$ cat src/rtl/mem_arbiter.sv
// Round-robin arbiter giving CPU port A and loader port B shared access to a byte memory.
// Read acks on the third edge counting the grant edge, write acks on the second; outputs registered.
module mem_arbiter #(
  parameter int addr_width = 9
) (
  input  logic                  clk,
  input  logic                  reset,
  input  logic                  a_req,
  input  logic                  a_we,
  input  logic [addr_width-1:0] a_addr,
  input  logic [7:0]            a_wdata,
  output logic                  a_ack,
  output logic [7:0]            a_rdata,
  input  logic                  b_req,
  input  logic                  b_we,
  input  logic [addr_width-1:0] b_addr,
  input  logic [7:0]            b_wdata,
  output logic                  b_ack,
  output logic [7:0]            b_rdata,
  output logic [addr_width-1:0] mem_raddr,
  output logic [addr_width-1:0] mem_waddr,
  output logic                  mem_write,
  output logic [7:0]            mem_data_in,
  input  logic [7:0]            mem_data_out,
  output logic                  busy,
  output logic                  grant_b
);

  typedef enum logic [1:0] {IDLE, RD_WAIT, RD_DATA, WR} state_t;

  state_t                state_q, state_d;
  logic                  a_ack_q, a_ack_d;
  logic                  b_ack_q, b_ack_d;
  logic [7:0]            a_rdata_q, a_rdata_d;
  logic [7:0]            b_rdata_q, b_rdata_d;
  logic [addr_width-1:0] mem_raddr_q, mem_raddr_d;
  logic [addr_width-1:0] mem_waddr_q, mem_waddr_d;
  logic                  mem_write_q, mem_write_d;
  logic [7:0]            mem_data_in_q, mem_data_in_d;
  logic                  busy_q, busy_d;
  logic                  grant_b_q, grant_b_d;

  logic                  elig_a, elig_b, grant, win_b, win_we;
  logic [addr_width-1:0] win_addr;
  logic [7:0]            win_wdata;

  // A port still seeing its own ack is finishing, not asking again.
  always_comb begin
    elig_a    = a_req & ~a_ack_q;
    elig_b    = b_req & ~b_ack_q;
    grant     = elig_a | elig_b;
    win_b     = elig_b & (~elig_a | ~grant_b_q);
    win_we    = win_b ? b_we    : a_we;
    win_addr  = win_b ? b_addr  : a_addr;
    win_wdata = win_b ? b_wdata : a_wdata;
  end

  always_ff @(posedge clk) begin
    if (reset) state_q <= IDLE;
    else       state_q <= state_d;
  end

  always_comb begin
    state_d = state_q;
    case (state_q)
      IDLE:    if (grant) state_d = win_we ? WR : RD_WAIT;
      RD_WAIT: state_d = RD_DATA;
      RD_DATA: state_d = IDLE;
      WR:      state_d = IDLE;
      default: state_d = IDLE;
    endcase
  end

  always_comb begin
    a_ack_d       = 1'b0;
    b_ack_d       = 1'b0;
    mem_write_d   = 1'b0;
    a_rdata_d     = a_rdata_q;
    b_rdata_d     = b_rdata_q;
    mem_raddr_d   = mem_raddr_q;
    mem_waddr_d   = mem_waddr_q;
    mem_data_in_d = mem_data_in_q;
    grant_b_d     = grant_b_q;
    busy_d        = (state_d != IDLE);
    case (state_q)
      IDLE: begin
        if (grant) begin
          grant_b_d = win_b;
          if (win_we) begin
            mem_waddr_d   = win_addr;
            mem_data_in_d = win_wdata;
          end else begin
            mem_raddr_d = win_addr;
          end
        end
      end
      // grant_b_q still names the port being served until the next grant.
      RD_DATA: begin
        if (grant_b_q) begin
          b_rdata_d = mem_data_out;
          b_ack_d   = 1'b1;
        end else begin
          a_rdata_d = mem_data_out;
          a_ack_d   = 1'b1;
        end
      end
      WR: begin
        mem_write_d = 1'b1;
        if (grant_b_q) b_ack_d = 1'b1;
        else           a_ack_d = 1'b1;
      end
      default: ;
    endcase
  end

  always_ff @(posedge clk) begin
    if (reset) begin
      a_ack_q       <= 1'b0;
      b_ack_q       <= 1'b0;
      a_rdata_q     <= '0;
      b_rdata_q     <= '0;
      mem_raddr_q   <= '0;
      mem_waddr_q   <= '0;
      mem_write_q   <= 1'b0;
      mem_data_in_q <= '0;
      busy_q        <= 1'b0;
      grant_b_q     <= 1'b1;
    end else begin
      a_ack_q       <= a_ack_d;
      b_ack_q       <= b_ack_d;
      a_rdata_q     <= a_rdata_d;
      b_rdata_q     <= b_rdata_d;
      mem_raddr_q   <= mem_raddr_d;
      mem_waddr_q   <= mem_waddr_d;
      mem_write_q   <= mem_write_d;
      mem_data_in_q <= mem_data_in_d;
      busy_q        <= busy_d;
      grant_b_q     <= grant_b_d;
    end
  end

  assign a_ack       = a_ack_q;
  assign b_ack       = b_ack_q;
  assign a_rdata     = a_rdata_q;
  assign b_rdata     = b_rdata_q;
  assign mem_raddr   = mem_raddr_q;
  assign mem_waddr   = mem_waddr_q;
  assign mem_write   = mem_write_q;
  assign mem_data_in = mem_data_in_q;
  assign busy        = busy_q;
  assign grant_b     = grant_b_q;

endmodule
$ cat config.mk
export PLATFORM = ihp-sg13g2
export DESIGN_NAME = mem_arbiter
export DESIGN_NICKNAME = d
export VERILOG_FILES = /design/src/rtl/mem_arbiter.sv
export SDC_FILE = /design/constraint.sdc
export NUM_CORES = 1
export LEC_CHECK = 0
export BUFFER_PORTS_ARGS = -buffer_cell sg13g2_buf_2
export CORE_MARGIN = 25
export CORE_UTILIZATION = 40
export CTS_BUF_LIST = sg13g2_buf_8
export DETAILED_ROUTE_END_ITERATION = 8
export GPL_TIMING_DRIVEN = 0
export HOLD_SLACK_MARGIN = 0.12
export PLACE_DENSITY = 0.78
export REMOVE_ABC_BUFFERS = 1
export SETUP_SLACK_MARGIN = 0.05
export SLEW_MARGIN = 20
export SYNTH_ARGS = -nofsm -noshare
export SYNTH_HDL_FRONTEND = slang
export SYNTH_SLANG_ARGS = --single-unit
$ cat constraint.sdc
create_clock -name clk -period 1.3 [get_ports clk]
set_input_delay 0.195 -clock clk [delete_from_list [all_inputs] [get_ports clk]]
set_output_delay 0.195 -clock clk [all_outputs]
set_load 0.02 [all_outputs]
==> Yosys cells after proc, flatten, opt, wreduce, memory -nomap -nowiden <==
Cells that the tools add are included.
{ "word_totals": {"register_bits": 49, "latchBits": 0, "ramBits": 0, "romBits": 0, "input_bits": 48, "out_inout_bits": 47, "word_cells": 43, "n_memories": 0} }
{ "op_classes": {"n_addsub": 0, "mul": 0, "div": 0, "magnitude_cmp": 0, "n_eq_ne": 3, "shifts": 0, "muxes": 9, "bitwise_logic": 11, "reduce_logical": 9} }
{ "ops": {"columns": ["cell", "count"], "rows": [
  ["2-to-1 mux 9 bit", 1],
  ["2-to-1 mux 8 bit", 1],
  ["NOT 1 bit", 6],
  ["case mux 2 bit (3 select lines)", 1],
  ["AND reduction 2 bit", 3],
  ["AND reduction 3 bit", 2],
  ["== test 2 bit, second input constant", 2],
  ["2-to-1 mux 1 bit", 4],
  ["2-to-1 mux 2 bit", 2],
  ["OR reduction 2 bit", 2],
  ["bitwise AND 1 bit", 3],
  ["== test 2 x 1 -> 1 bit, second input constant", 1],
  ["zero test 2 bit", 1],
  ["OR 1 bit", 2],
  ["nonzero test 2 bit", 1]
]} }

==> Logic depth before layout (Yosys ltp) <==
Gate-level depths: netlist (run 1).
{ "logic_depth": {"ltp_word": 10, "ltp_mapped": 7, "mapped_depth_nobuf": 4} }

==> Worst setup path after synthesis (run 1) <==
No wires, ideal clock.
{ "synth_path": {"path_kind": "reg-to-reg", "from": "reg grant_b_q, in the netlist grant_b", "to": "reg mem_waddr_q[1], in the netlist mem_waddr[1]", "setup_time_ps": 122, "arrival_time_ps": 1033, "t_required_ps": 1178, "path_slack_ps": 145, "stages_incl_launch_ff": 8, "path_buffers": 3, "path_cell_list": "dfrbpq_1 -> buf_8 -> nand3b_1 -> and3_1 -> o21ai_1 -> buf_4 -> buf_8 -> mux2_1"} }
{ "synth_between": {"elab_chain_len": 5, "word_cells_on_any_way": 6, "cone_classes": "mux: 2; bitwise: 3; reduce/logical: 1"} }
{ "synth_lines": {"columns": ["element", "line_no", "rtl"], "rows": [
  ["from (decl)", "41", "logic grant_b_q, grant_b_d;"],
  ["from (signal assigned)", "138", "grant_b_q <= grant_b_d;"],
  ["NOT 1 bit (no source line) *", null, null],
  ["OR 1 bit *", "52", "win_b = elig_b & (~elig_a | ~grant_b_q);"],
  ["bitwise AND 1 bit *", "52", null],
  ["2-to-1 mux 1 bit", "53", "win_we = win_b ? b_we : a_we;"],
  ["AND reduction 3 bit (no source line)", null, null],
  ["to (signal assigned)", "134", "mem_waddr_q <= mem_waddr_d;"],
  ["to (decl)", "37", "logic [addr_width-1:0] mem_waddr_q, mem_waddr_d;"]
]} }
Mark *: on every way between the ends. The rest lies on a longest branch, timed or not.
A chain may end at the register's enable or synchronous reset.

==> Final worst setup path (run 1) <==
{ "layout_path": {"from": "reg a_ack_q, in the netlist a_ack", "to": "reg mem_raddr_q[4], in the netlist mem_raddr[4]"} }
{ "layout_between": {"elab_chain_len": 8, "word_cells_on_any_way": 10, "cone_classes": "mux: 2; bitwise: 7; reduce/logical: 1"} }
{ "layout_lines": {"columns": ["element", "line_no", "rtl"], "rows": [
  ["from (decl)", "32", "logic a_ack_q, a_ack_d;"],
  ["from (signal assigned)", "129", "a_ack_q <= a_ack_d;"],
  ["NOT 1 bit *", "49", "elig_a = a_req & ~a_ack_q;"],
  ["bitwise AND 1 bit *", "49", null],
  ["NOT 1 bit", "52", null],
  ["OR 1 bit", "52", null],
  ["bitwise AND 1 bit", "52", null],
  ["2-to-1 mux 1 bit", "53", null],
  ["NOT 1 bit (no source line)", null, null],
  ["AND reduction 3 bit (no source line)", null, null],
  ["to (signal assigned)", "133", "mem_raddr_q <= mem_raddr_d;"],
  ["to (decl)", "36", "logic [addr_width-1:0] mem_raddr_q, mem_raddr_d;"]
]} }
Marked as above.

==> metrics.md, run 1 <==
| Metric | Value |
|---|---|
| Mean Syn Cell Area | 17.45 µm² |
| GRT Residual Overflow | 0 |
| # H-tree levels | 3 |
| PortBufs | 94 |
| Num CTS Buffers | 9 |
| Clk root buf | buf_8 |
| Global-route wire length before repair | 15920 µm |
| WL Metal4 | 208 µm |
| Compound-Gate Fraction of Synth Area | 11.44% |
| Hold Path Depth | 3 |
| DP Worst Slack | -760.7 ps |
| Ratio of cells with drive above 1 in the final layout | 26.74% |
| Worst Setup SP | a_ack |
| Die Y | 156.1 µm |
| Pre-Repair DR Iteration Count | 4 |
| HPWL Detailed | 9018 µm |
| Final #Nets | 473 |
| Seq cells post-synth | 49 |
| Commonest cells after routing, fill and taps aside | buf_2, dfrbpq_1, tiehi, nand2_1, nor2b_1 |
| Detail Route Antenna Nets | 0 |
| Peak Freq | 0.8564 GHz |
| Tot Pwr | 3.765 mW |
| CP endpoint kind | flop |
| Synth cell types | 22 |
| Leading cell type in the layout, fill and taps excluded | buf_2 |
| P_leak | 326.6 nW |
| Clock slew at reported path FFs | 30 ps |
| Row count | 27 |
| Vias in the first global route | 2217 |
| WL/cell | 25.61 µm |
| Iteration-0 DRC Markers | 82 |
| Post-Layout Cell Count | 430 |
| Hold Buf Count CTS | 0 |
| Max transition margin | 86.39% |
| Worst VDD drop | 11.43 mV |
| Buf+Inv Stages, Crit Path | 2 |
| Crit-path cells | nand3b_1 -> buf_2 -> and3_1 -> nor4_2 -> buf_8 -> mux2_1 |
| Worst Hold End | a_rdata[1] |
| GPL Wtd Cong | 0.5396 |
| Fin crit share | 89.82% |
| Post-synthesis simple-gate area fraction | 18.21% |
| Max-fanout violation count | 0 |
| Mapped cell area | 4503 µm² |
| Via count | 2190 |
| CP required | 1350 ps |
| Multiplexer share of the synthesized area | 10.48% |
| Reg2reg path depth | 6 |
| Crit-path slowest cell | nor4_2 |
| Die Wd | 156.1 µm |
| Hold Startpoint | mem_data_out[1] |
| Post-Route WL | 11010 µm |
| Core area | 10780 µm² |
| Die ar. | 24370 µm² |
| Crit path kind | flop to flop |
| FF-to-FF End | mem_raddr[4] |
| Pwr dens | 620.1 nW/µm² |
| IO Pins | 95 |
| Slew @ Worst Pin | 341.2 ps |
| RSZ-0062 raised after global routing | true |
| Final setup fails | 0 |
| GRT Total Usage | 6.061% |
| Main combinational cell family by area after synthesis | simple AND/OR/NAND/NOR gates |
| Reg-to-reg setup timing slack | 130 ps |
| Critical Path Fanout Max | 8 |
| Clock Latency Late Sink | 170 ps |
| Worst R2R Start | a_ack |
| Largest net degree at the start of global routing | 9 |
| DRC | 0 |
| Clk sink count | 49 |
| Max incr delay on CP | 200 ps |
| Fillers | 607 |
| Initial Utilization | 41.78% |
| Worst path top cell family by delay | simple AND/OR/NAND/NOR gates |
| Startpoint types | flop |
| DR WL Metal3 | 4555 µm |
| Fin worst setup slack | 132.4 ps |
| Minimum clock period | 1168 ps |
| Seq/Total Area, Yosys | 53.30% |
| Max-slew violation count | 0 |
| Via density | 5.093 |
| Hold/Removal Path Class | input pin to flop |
| Mapped Cells | 258 |
| Initial antenna violation count | 0 |
| Synth-to-layout area growth | 34.81% |
| Max cap viols | 0 |
| CTS tree | built |
| Metal2 Wirelength | 6249 µm |
| Ys Warns | 1 |
| Outcome | complete, no violations |
| Final setup skew | 4.169 ps |
| Cells after DPL | 407 |
| N_taps | 0 |
| Final hold violation count | 0 |
| Antenna diodes | 0 |
| Critical Path AT | 1220 ps |
| Fin Hold WS | 199.8 ps |
| Xor/xnor share of the synthesized area | 0% |
| Clock Tree Buf Depth | 2 |
per-stage QoR:
step	TNS [ps]	instance area [µm²]	util, %
floorplan	-17070	4667	-
global placement	-33560	5519	51.21
detailed placement	-13030	5694	52.83
CTS	0	6027	55.93
global route	0	6071	56.33
finish	0	6071	56.33
routing by layer:
layer / track usage (%) / vias to the layer above / share of wire, %
Metal5: 0 / - / 0
Metal2: 16.10 / 966 / 57
Metal4: 0.1320 / 0 / 1.9
Metal3: 8.864 / 38 / 41
Metal1: - / 1186 / -
synthesized netlist by cell type:
cell type	instances	share of area, %
dfrbpq_1	49	53
nand2_1	35	5.6
nor2b_1	32	6.4
a21oi_1	29	5.8
mux2_1	26	10
inv_1	19	2.3
a21o_1	10	2.8
nand3_1	9	1.8
a221oi_1	8	2.6
buf_1	8	1.3
nor2_1	8	1.3
and2_1	4	0.81
buf_2	4	0.81
nand2b_1	4	0.81
buf_4	3	0.97
or2_1	3	0.60
buf_8	2	1.0
and3_1	1	0.28
nand3b_1	1	0.28
nor4_1	1	0.24
o21ai_1	1	0.20
tiehi	1	0.16
power breakdown:
group	internal (mW)	total [mW]	switching [mW]
logic	0.297	0.613	0.316
registers	2.20	2.24	0.0386
clock network	0.526	0.916	0.390
total	3.02	3.76	0.744
worst min-delay path: cells and delay by family:
kind / cells / cell delay [ps]
AO/OA/AOI/OAI: 1 / 50
buffers and inverters: 1 / 60
AND/OR/NAND/NOR: 1 / 30
worst max-delay path by stage:
stage | endpoint | slack (ps) | cells past startpoint
6_report | mem_raddr[4] | 130 | 6
2_1_floorplan | mem_raddr[0] | -680 | 4
4_1_cts | mem_data_in[0] | 60 | 7
5_1_grt | mem_data_in[7] | 50 | 7
3_5_place_dp | mem_waddr[7] | -760 | 9
3_3_place_gp | mem_raddr[2] | -1270 | 4
area by class of cell:
class / instances / area (µm²) / area share [%]
Tie cell: 49 / 355.6 / 5.858
Multi-Input combinational cell: 172 / 1827 / 30.10
Timing Repair Buffer: 125 / 1134 / 18.68
Clock inverter: 7 / 38.10 / 0.6276
Clock buffer: 9 / 212.3 / 3.497
Sequential cell: 49 / 2400 / 39.54
Inverter: 19 / 103.4 / 1.704
cells by family (layout without fill, tap and decap cells):
group           count (synthesis)  in the layout
simple gates                   98             98
flops                          49             49
compound gates                 48             48
buf+inv                        36            160
mux                            26             26
other cells                     1             49
registers in the layout (all words and copies together) (netlist names), 2 cells and up:
name,count
state_q,2
mem_waddr,9
a_rdata,8
mem_data_in,8
b_rdata,8
mem_raddr,9
repair_timing:
item / 4_1_cts / 5_1_grt
resized for setup: 13 / 5
setup buffers: 5 / 4
setup endpoints to repair: 28 / 26
pin swaps: 2 / 6
No activity file was read; power rests on OpenSTA's default activity.
==> inputs of run 2 (changes only) <==
--- a/config.mk
+++ b/config.mk
@@ -5,6 +5,7 @@
 export SDC_FILE = /design/constraint.sdc
 export NUM_CORES = 1
 export LEC_CHECK = 0
+export ABC_AREA = 1
 export BUFFER_PORTS_ARGS = -buffer_cell sg13g2_buf_2
 export CORE_MARGIN = 25
 export CORE_UTILIZATION = 40
==> run 2 against run 1 <==
Fmax shrank 3.3%. Final area grew 8.6%. Utilization grew 1.9 points. Routed wire length grew 5.2%. Critical path type unchanged. Final cell count grew 18%. Largest power group unchanged. Total power grew 9.4%. Combinational power grew 47%. Hold slack lost 8.6 ps. First-iteration DRC count grew 110%. Highest routed layer unchanged.
==> metrics.md, run 2 <==
| Metric | Value |
|---|---|
| DP Worst Slack | -892.9 ps |
| CP endpoint kind | flop |
| Mapped Cells | 321 |
| Via count | 2433 |
| Fillers | 683 |
| Most used DFF post-synth | dfrbpq_1 |
| Seq/Total Area, Yosys | 51.56% |
| N_taps | 0 |
| PortBufs | 94 |
| GRT Residual Overflow | 0 |
| Crit-path slowest cell | dfrbpq_2 |
| Outcome | complete, no violations |
| Startpoint types | flop |
| Max cap viols | 0 |
| Detail Route Antenna Nets | 0 |
| HPWL Detailed | 9438 µm |
| Die Y | 157.9 µm |
| Clock Tree Buf Depth | 2 |
| Top cell by count, worst path | nand2_2 |
| CTS tree | built |
| CP required | 1350 ps |
| Logic pwr share | 21.9% |
| Switching Fraction | 21.93% |
| Via density | 4.808 |
| Initial antenna violation count | 0 |
| Die ar. | 24930 µm² |
| Fin crit share | 92.89% |
| Mean Syn Cell Area | 14.50 µm² |
| Peak Freq | 0.8281 GHz |
| P_leak | 329.4 nW |
| Critical Path Fanout Max | 8 |
| Most common cell in the netlist | nand2_1 |
| Clock slew at reported path FFs | 30 ps |
| GPL Wtd Cong | 0.5204 |
| Iteration-0 DRC Markers | 176 |
| Pre-Repair DR Iteration Count | 4 |
| Multi-input logic area | 1920 µm² |
| Final #Nets | 549 |
| GRT Total Usage | 6.355% |
| Max-slew violation count | 0 |
| Pwr dens | 624.6 nW/µm² |
| Fin Hold WS | 191.1 ps |
| Hold/Removal Path Class | input pin to flop |
| Commonest cells after routing, fill and taps aside | buf_2, inv_1, nand2_1, tiehi, dfrbpq_1 |
| Seq pwr share | 55.8% |
| Ratio of cells with drive above 1 in the final layout | 32.21% |
| Max-fanout violation count | 0 |
| Seq cells post-synth | 49 |
| Post-Route WL | 11590 µm |
| Initial Utilization | 41.10% |
| Clk pwr share | 22.3% |
| Vias in the first global route | 2538 |
| Slew @ Worst Pin | 232.3 ps |
| IO Pins | 95 |
| Largest net degree at the start of global routing | 9 |
| Clk root buf | buf_8 |
| Worst VDD drop | 12.77 mV |
| Largest area contributor in the netlist | dfrbpq_1 |
| Minimum clock period | 1208 ps |
| Max incr delay on CP | 190 ps |
| Switching pwr | 903.1 µW |
| Final setup fails | 0 |
| Global-route wire length before repair | 17200 µm |
| Clock Latency Late Sink | 180 ps |
| Hold Buf Count CTS | 0 |
| WL/cell | 22.90 µm |
| Crit-path cells | inv_2 -> nand3_1 -> buf_2 -> nand2_2 -> buf_8 -> nand2_2 -> nand2_2 -> buf_8 -> nand2_2 -> buf_8 -> buf_16 -> nand2_2 -> nand2_1 -> nor2b_1 |
| Max transition margin | 90.73% |
| Reg-to-reg setup timing slack | 90 ps |
| Synth cell types | 22 |
| Critical Path AT | 1260 ps |
| Worst path top cell family by delay | buffers and inverters |
| Register area | 2404 µm² |
| Fin worst setup slack | 92.42 ps |
| Synth top cells by count | nand2_1, dfrbpq_1, inv_1, nor2b_1, nand3_1 |
| Pint | 3.214 mW |
| Final setup skew | 3.765 ps |
| Num CTS Buffers | 9 |
| RSZ-0062 raised after global routing | true |
| # H-tree levels | 3 |
| Synth-to-layout area growth | 41.58% |
| Row count | 28 |
| Buf+Inv Stages, Crit Path | 6 |
| Ys Warns | 1 |
| Core area | 11330 µm² |
| Leading cell type in the layout, fill and taps excluded | buf_2 |
| Crit path kind | flop to flop |
| Final hold violation count | 0 |
| DRC | 0 |
| Mapped cell area | 4656 µm² |
| Yosys top cell area share | 51.56% |
| Antenna diodes | 0 |
| Synth area leaders | dfrbpq_1, nand2_1, nor2b_1 |
| Clk sink count | 49 |
| Die Wd | 157.9 µm |
## run 2: cell count changes after synthesis, sizes merged, moves of 5 or more
| cell | previous run | this run |
|---|---|---|
| nand3 | 9 | 32 |
| mux2 | 26 | 0 |
| a21o | 10 | 0 |
| inv | 19 | 48 |
| nor2 | 8 | 3 |
| a221oi | 8 | 0 |
| nand2 | 35 | 70 |
| o21ai | 1 | 17 |
| nand2b | 4 | 20 |
## run 2: path summary, 6_finish.rpt
path / from / endpoint / cells past startpoint
worst min register to register: a_rdata[0] / a_rdata[0] / 2
worst min-delay path: mem_data_out[1] / b_rdata[1] / 3
worst max-delay path: a_ack / mem_data_in[3] / 14
worst max register to register: a_ack / mem_data_in[3] / 14
## run 2: cells by family (layout without fill, tap and decap cells)
group	after synthesis	in the layout	share of synthesized area, %
other	1	49	0.1559
DFF	49	49	51.56
buffers and inverters	63	200	8.613
AOI/OAI and AO/OA	43	43	8.379
and+or+nand+nor	165	165	31.29
## run 2: power by group through the flow
stage | Combinational, mW | Clock [mW] | Sequential (mW)
5_1_grt | 0.989 | 0.993 | 2.31
3_3_place_gp | 0.698 | 0 | 2.31
3_5_place_dp | 0.748 | 0 | 2.31
2_1_floorplan | 0.363 | 0 | 2.39
4_1_cts | 0.823 | 0.932 | 2.30
6_report | 0.904 | 0.916 | 2.30
## run 2: routing by layer
layer | wire length (µm) | global-route usage, % | vias up | part of all wire [%]
Metal1 | - | - | 1357 | -
Metal2 | 6721 | 17.17 | 1028 | 58
Metal3 | 4648 | 9.194 | 48 | 40
Metal4 | 215 | 0 | 0 | 1.9
Metal5 | 0 | 0 | - | 0
## run 2: cell type report
cell class                 count  area share, %
tie                           49          5.395
sequential                    49          36.47
timing repair buffer         136          21.22
multi-input combinational    208          29.12
inverter                      48          3.991
clock buffer                   9          3.220
clock inverter                 7         0.5780
## run 2: through the flow
stage	cell area, µm²	utilization [%]	setup TNS (ps)	power (mW)	instances
floorplan	4866	-	-5321	2.752	354
global placement	5719	50.48	-17650	3.006	448
detailed placement	5915	52.21	-17620	3.063	475
CTS	6367	56.20	0	4.053	500
global route	6592	58.18	0	4.292	506
finish	6592	58.18	0	4.117	506
## run 2: repair_timing
action	CTS	global route
pin swaps	3	0
setup endpoints to repair	27	25
resized for setup	24	32
gates cloned	0	0
setup buffers	10	7
## run 2: tightest hold or removal path, stage by stage
cell and delay, ps:
buf_2 60, inv_1 30, a21oi_1 40
==> inputs of run 3 (changes only) <==
--- a/config.mk
+++ b/config.mk
@@ -11,7 +11,6 @@
 export CORE_UTILIZATION = 40
 export CTS_BUF_LIST = sg13g2_buf_8
 export DETAILED_ROUTE_END_ITERATION = 8
-export GPL_TIMING_DRIVEN = 0
 export HOLD_SLACK_MARGIN = 0.12
 export PLACE_DENSITY = 0.78
 export REMOVE_ABC_BUFFERS = 1
==> run 3 against run 2 <==
Count of clock-buffer cells in the layout unchanged. Critical path depth down 6. Utilization down 3.3 points. Fmax up 6.5%. Register-to-register slack better by 70 ps. Routed wire length down 7.7%. Sequential cell count unchanged.
==> metrics.md, run 3 (synthesized netlist as in run 2, its figures left out) <==
| Metric | Value |
|---|---|
| Outcome | complete, no violations |
| # H-tree levels | 3 |
| Tot Pwr | 3.952 mW |
| HPWL Detailed | 9119 µm |
| DR WL Metal3 | 4364 µm |
| Max transition margin | 91.31% |
| Metal2 Wirelength | 6163 µm |
| Final setup skew | 2.520 ps |
| Max incr delay on CP | 230 ps |
| Detail Route Antenna Nets | 0 |
| Final hold violation count | 0 |
| PortBufs | 94 |
| Clk sink count | 49 |
| GRT Total Usage | 5.887% |
| Hold Buf Count CTS | 0 |
| Commonest cells after routing, fill and taps aside | buf_2, nand2_1, inv_1, dfrbpq_1, tiehi |
| Die Y | 157.9 µm |
| Via density | 4.751 |
| Ratio of cells with drive above 1 in the final layout | 26.32% |
| Clock Latency Late Sink | 170 ps |
| Final setup fails | 0 |
| Synth-to-layout area growth | 33.59% |
| N_taps | 0 |
| Dpl cell area | 5928 µm² |
| Die ar. | 24930 µm² |
| DRC | 0 |
| Die Wd | 157.9 µm |
| Pre-Repair DR Iteration Count | 4 |
| Worst VDD drop | 6.444 mV |
| Antenna diodes | 0 |
| Pwr dens | 635.4 nW/µm² |
| Leading cell type in the layout, fill and taps excluded | buf_2 |
| Cells after DPL | 476 |
| IO Pins | 95 |
| Core area | 11330 µm² |
| Slew @ Worst Pin | 217.9 ps |
| Post-Route WL | 10700 µm |
| Max-fanout violation count | 0 |
| GPL Wtd Cong | 0.5257 |
| Post-layout utilization of the core | 54.90% |
| CP required | 1350 ps |
| GRT Residual Overflow | 0 |
| Fin Hold WS | 192.4 ps |
| Setup TNS | 0 ps |
| Clk root buf | buf_8 |
| WL/cell | 21.65 µm |
| Startpoint types | flop |
| Top cell by count, worst path | nand3_1 |
| Fin crit share | 87.23% |
| Max-slew violation count | 0 |
| Largest net degree at the start of global routing | 9 |
| CP endpoint kind | flop |
| Global-route wire length before repair | 15930 µm |
| Fillers | 669 |
| Max cap viols | 0 |
| Iteration-0 DRC Markers | 82 |
| Hold/Removal Path Class | input pin to flop |
| P_leak | 348.7 nW |
| Final #Nets | 537 |
| Crit path kind | flop to flop |
| Crit-path cells | nand3_1 -> buf_2 -> nand3b_1 -> nand2_2 -> buf_1 -> nand3_1 -> nand2_1 -> nor2b_1 |
| Critical Path AT | 1180 ps |
| Num CTS Buffers | 9 |
| Minimum clock period | 1134 ps |
| Post-Layout Cell Count | 494 |
| Initial Utilization | 41.10% |
| Peak Freq | 0.8818 GHz |
| WL Metal4 | 169 µm |
| RSZ-0062 raised after global routing | true |
| Final Cell Area | 6220 µm² |
| Row count | 28 |
| CTS tree | built |
| Clock Tree Buf Depth | 2 |
| Fin worst setup slack | 165.9 ps |
| Clock slew at reported path FFs | 30 ps |
| Critical Path Fanout Max | 7 |
| Crit-path slowest cell | dfrbpq_1 |
| Via count | 2347 |
| Initial antenna violation count | 0 |
| DP Worst Slack | 83.41 ps |
| Vias in the first global route | 2367 |
==> run 3: power by group <==
part	switching, mW	internal (mW)
clock network	0.382	0.526
registers	0.0508	2.25
logic	0.413	0.335
total	0.846	3.11
==> run 3: critical path: cells and delay by family (launching register included) <==
family	cells	cell delay (ps)
flops	1	230
buf+inv	2	290
simple gates	6	480
==> run 3: path summary, 6_finish.rpt <==
kind	start	endpoint	slack [ps]	cells after the start
worst max-delay path	grant_b	mem_raddr[0]	170	8
worst min-delay path	reset	state_q[0]	190	2
worst max register to register	grant_b	mem_raddr[0]	170	8
worst min register to register	a_rdata[0]	a_rdata[0]	290	2
==> run 3: repair_timing <==
item	4_1_cts	5_1_grt
resized for setup	0	4
setup buffers	0	2
endpoints found under the hold margin	0	0
endpoints found under the setup margin	0	19
==> run 3: per-layer routing <==
layer / vias up / GRT usage, % / share of wire [%]
Metal3: 32 / 8.477 / 41
Metal2: 988 / 15.96 / 58
Metal5: - / 0 / 0
Metal4: 0 / 0 / 1.6
Metal1: 1327 / - / -
==> run 3: final cells by class <==
type                    instances  area [µm²]  share of cell area [%]
multi-input cells             208        1847                   29.70
inverters                      48       263.1                   4.230
repair buffers                124        1103                   17.74
clock buffers                   9       212.3                   3.413
tie cells                      49       355.6                   5.718
clock inverters                 7       38.10                  0.6126
flip-flops and latches         49        2400                   38.59
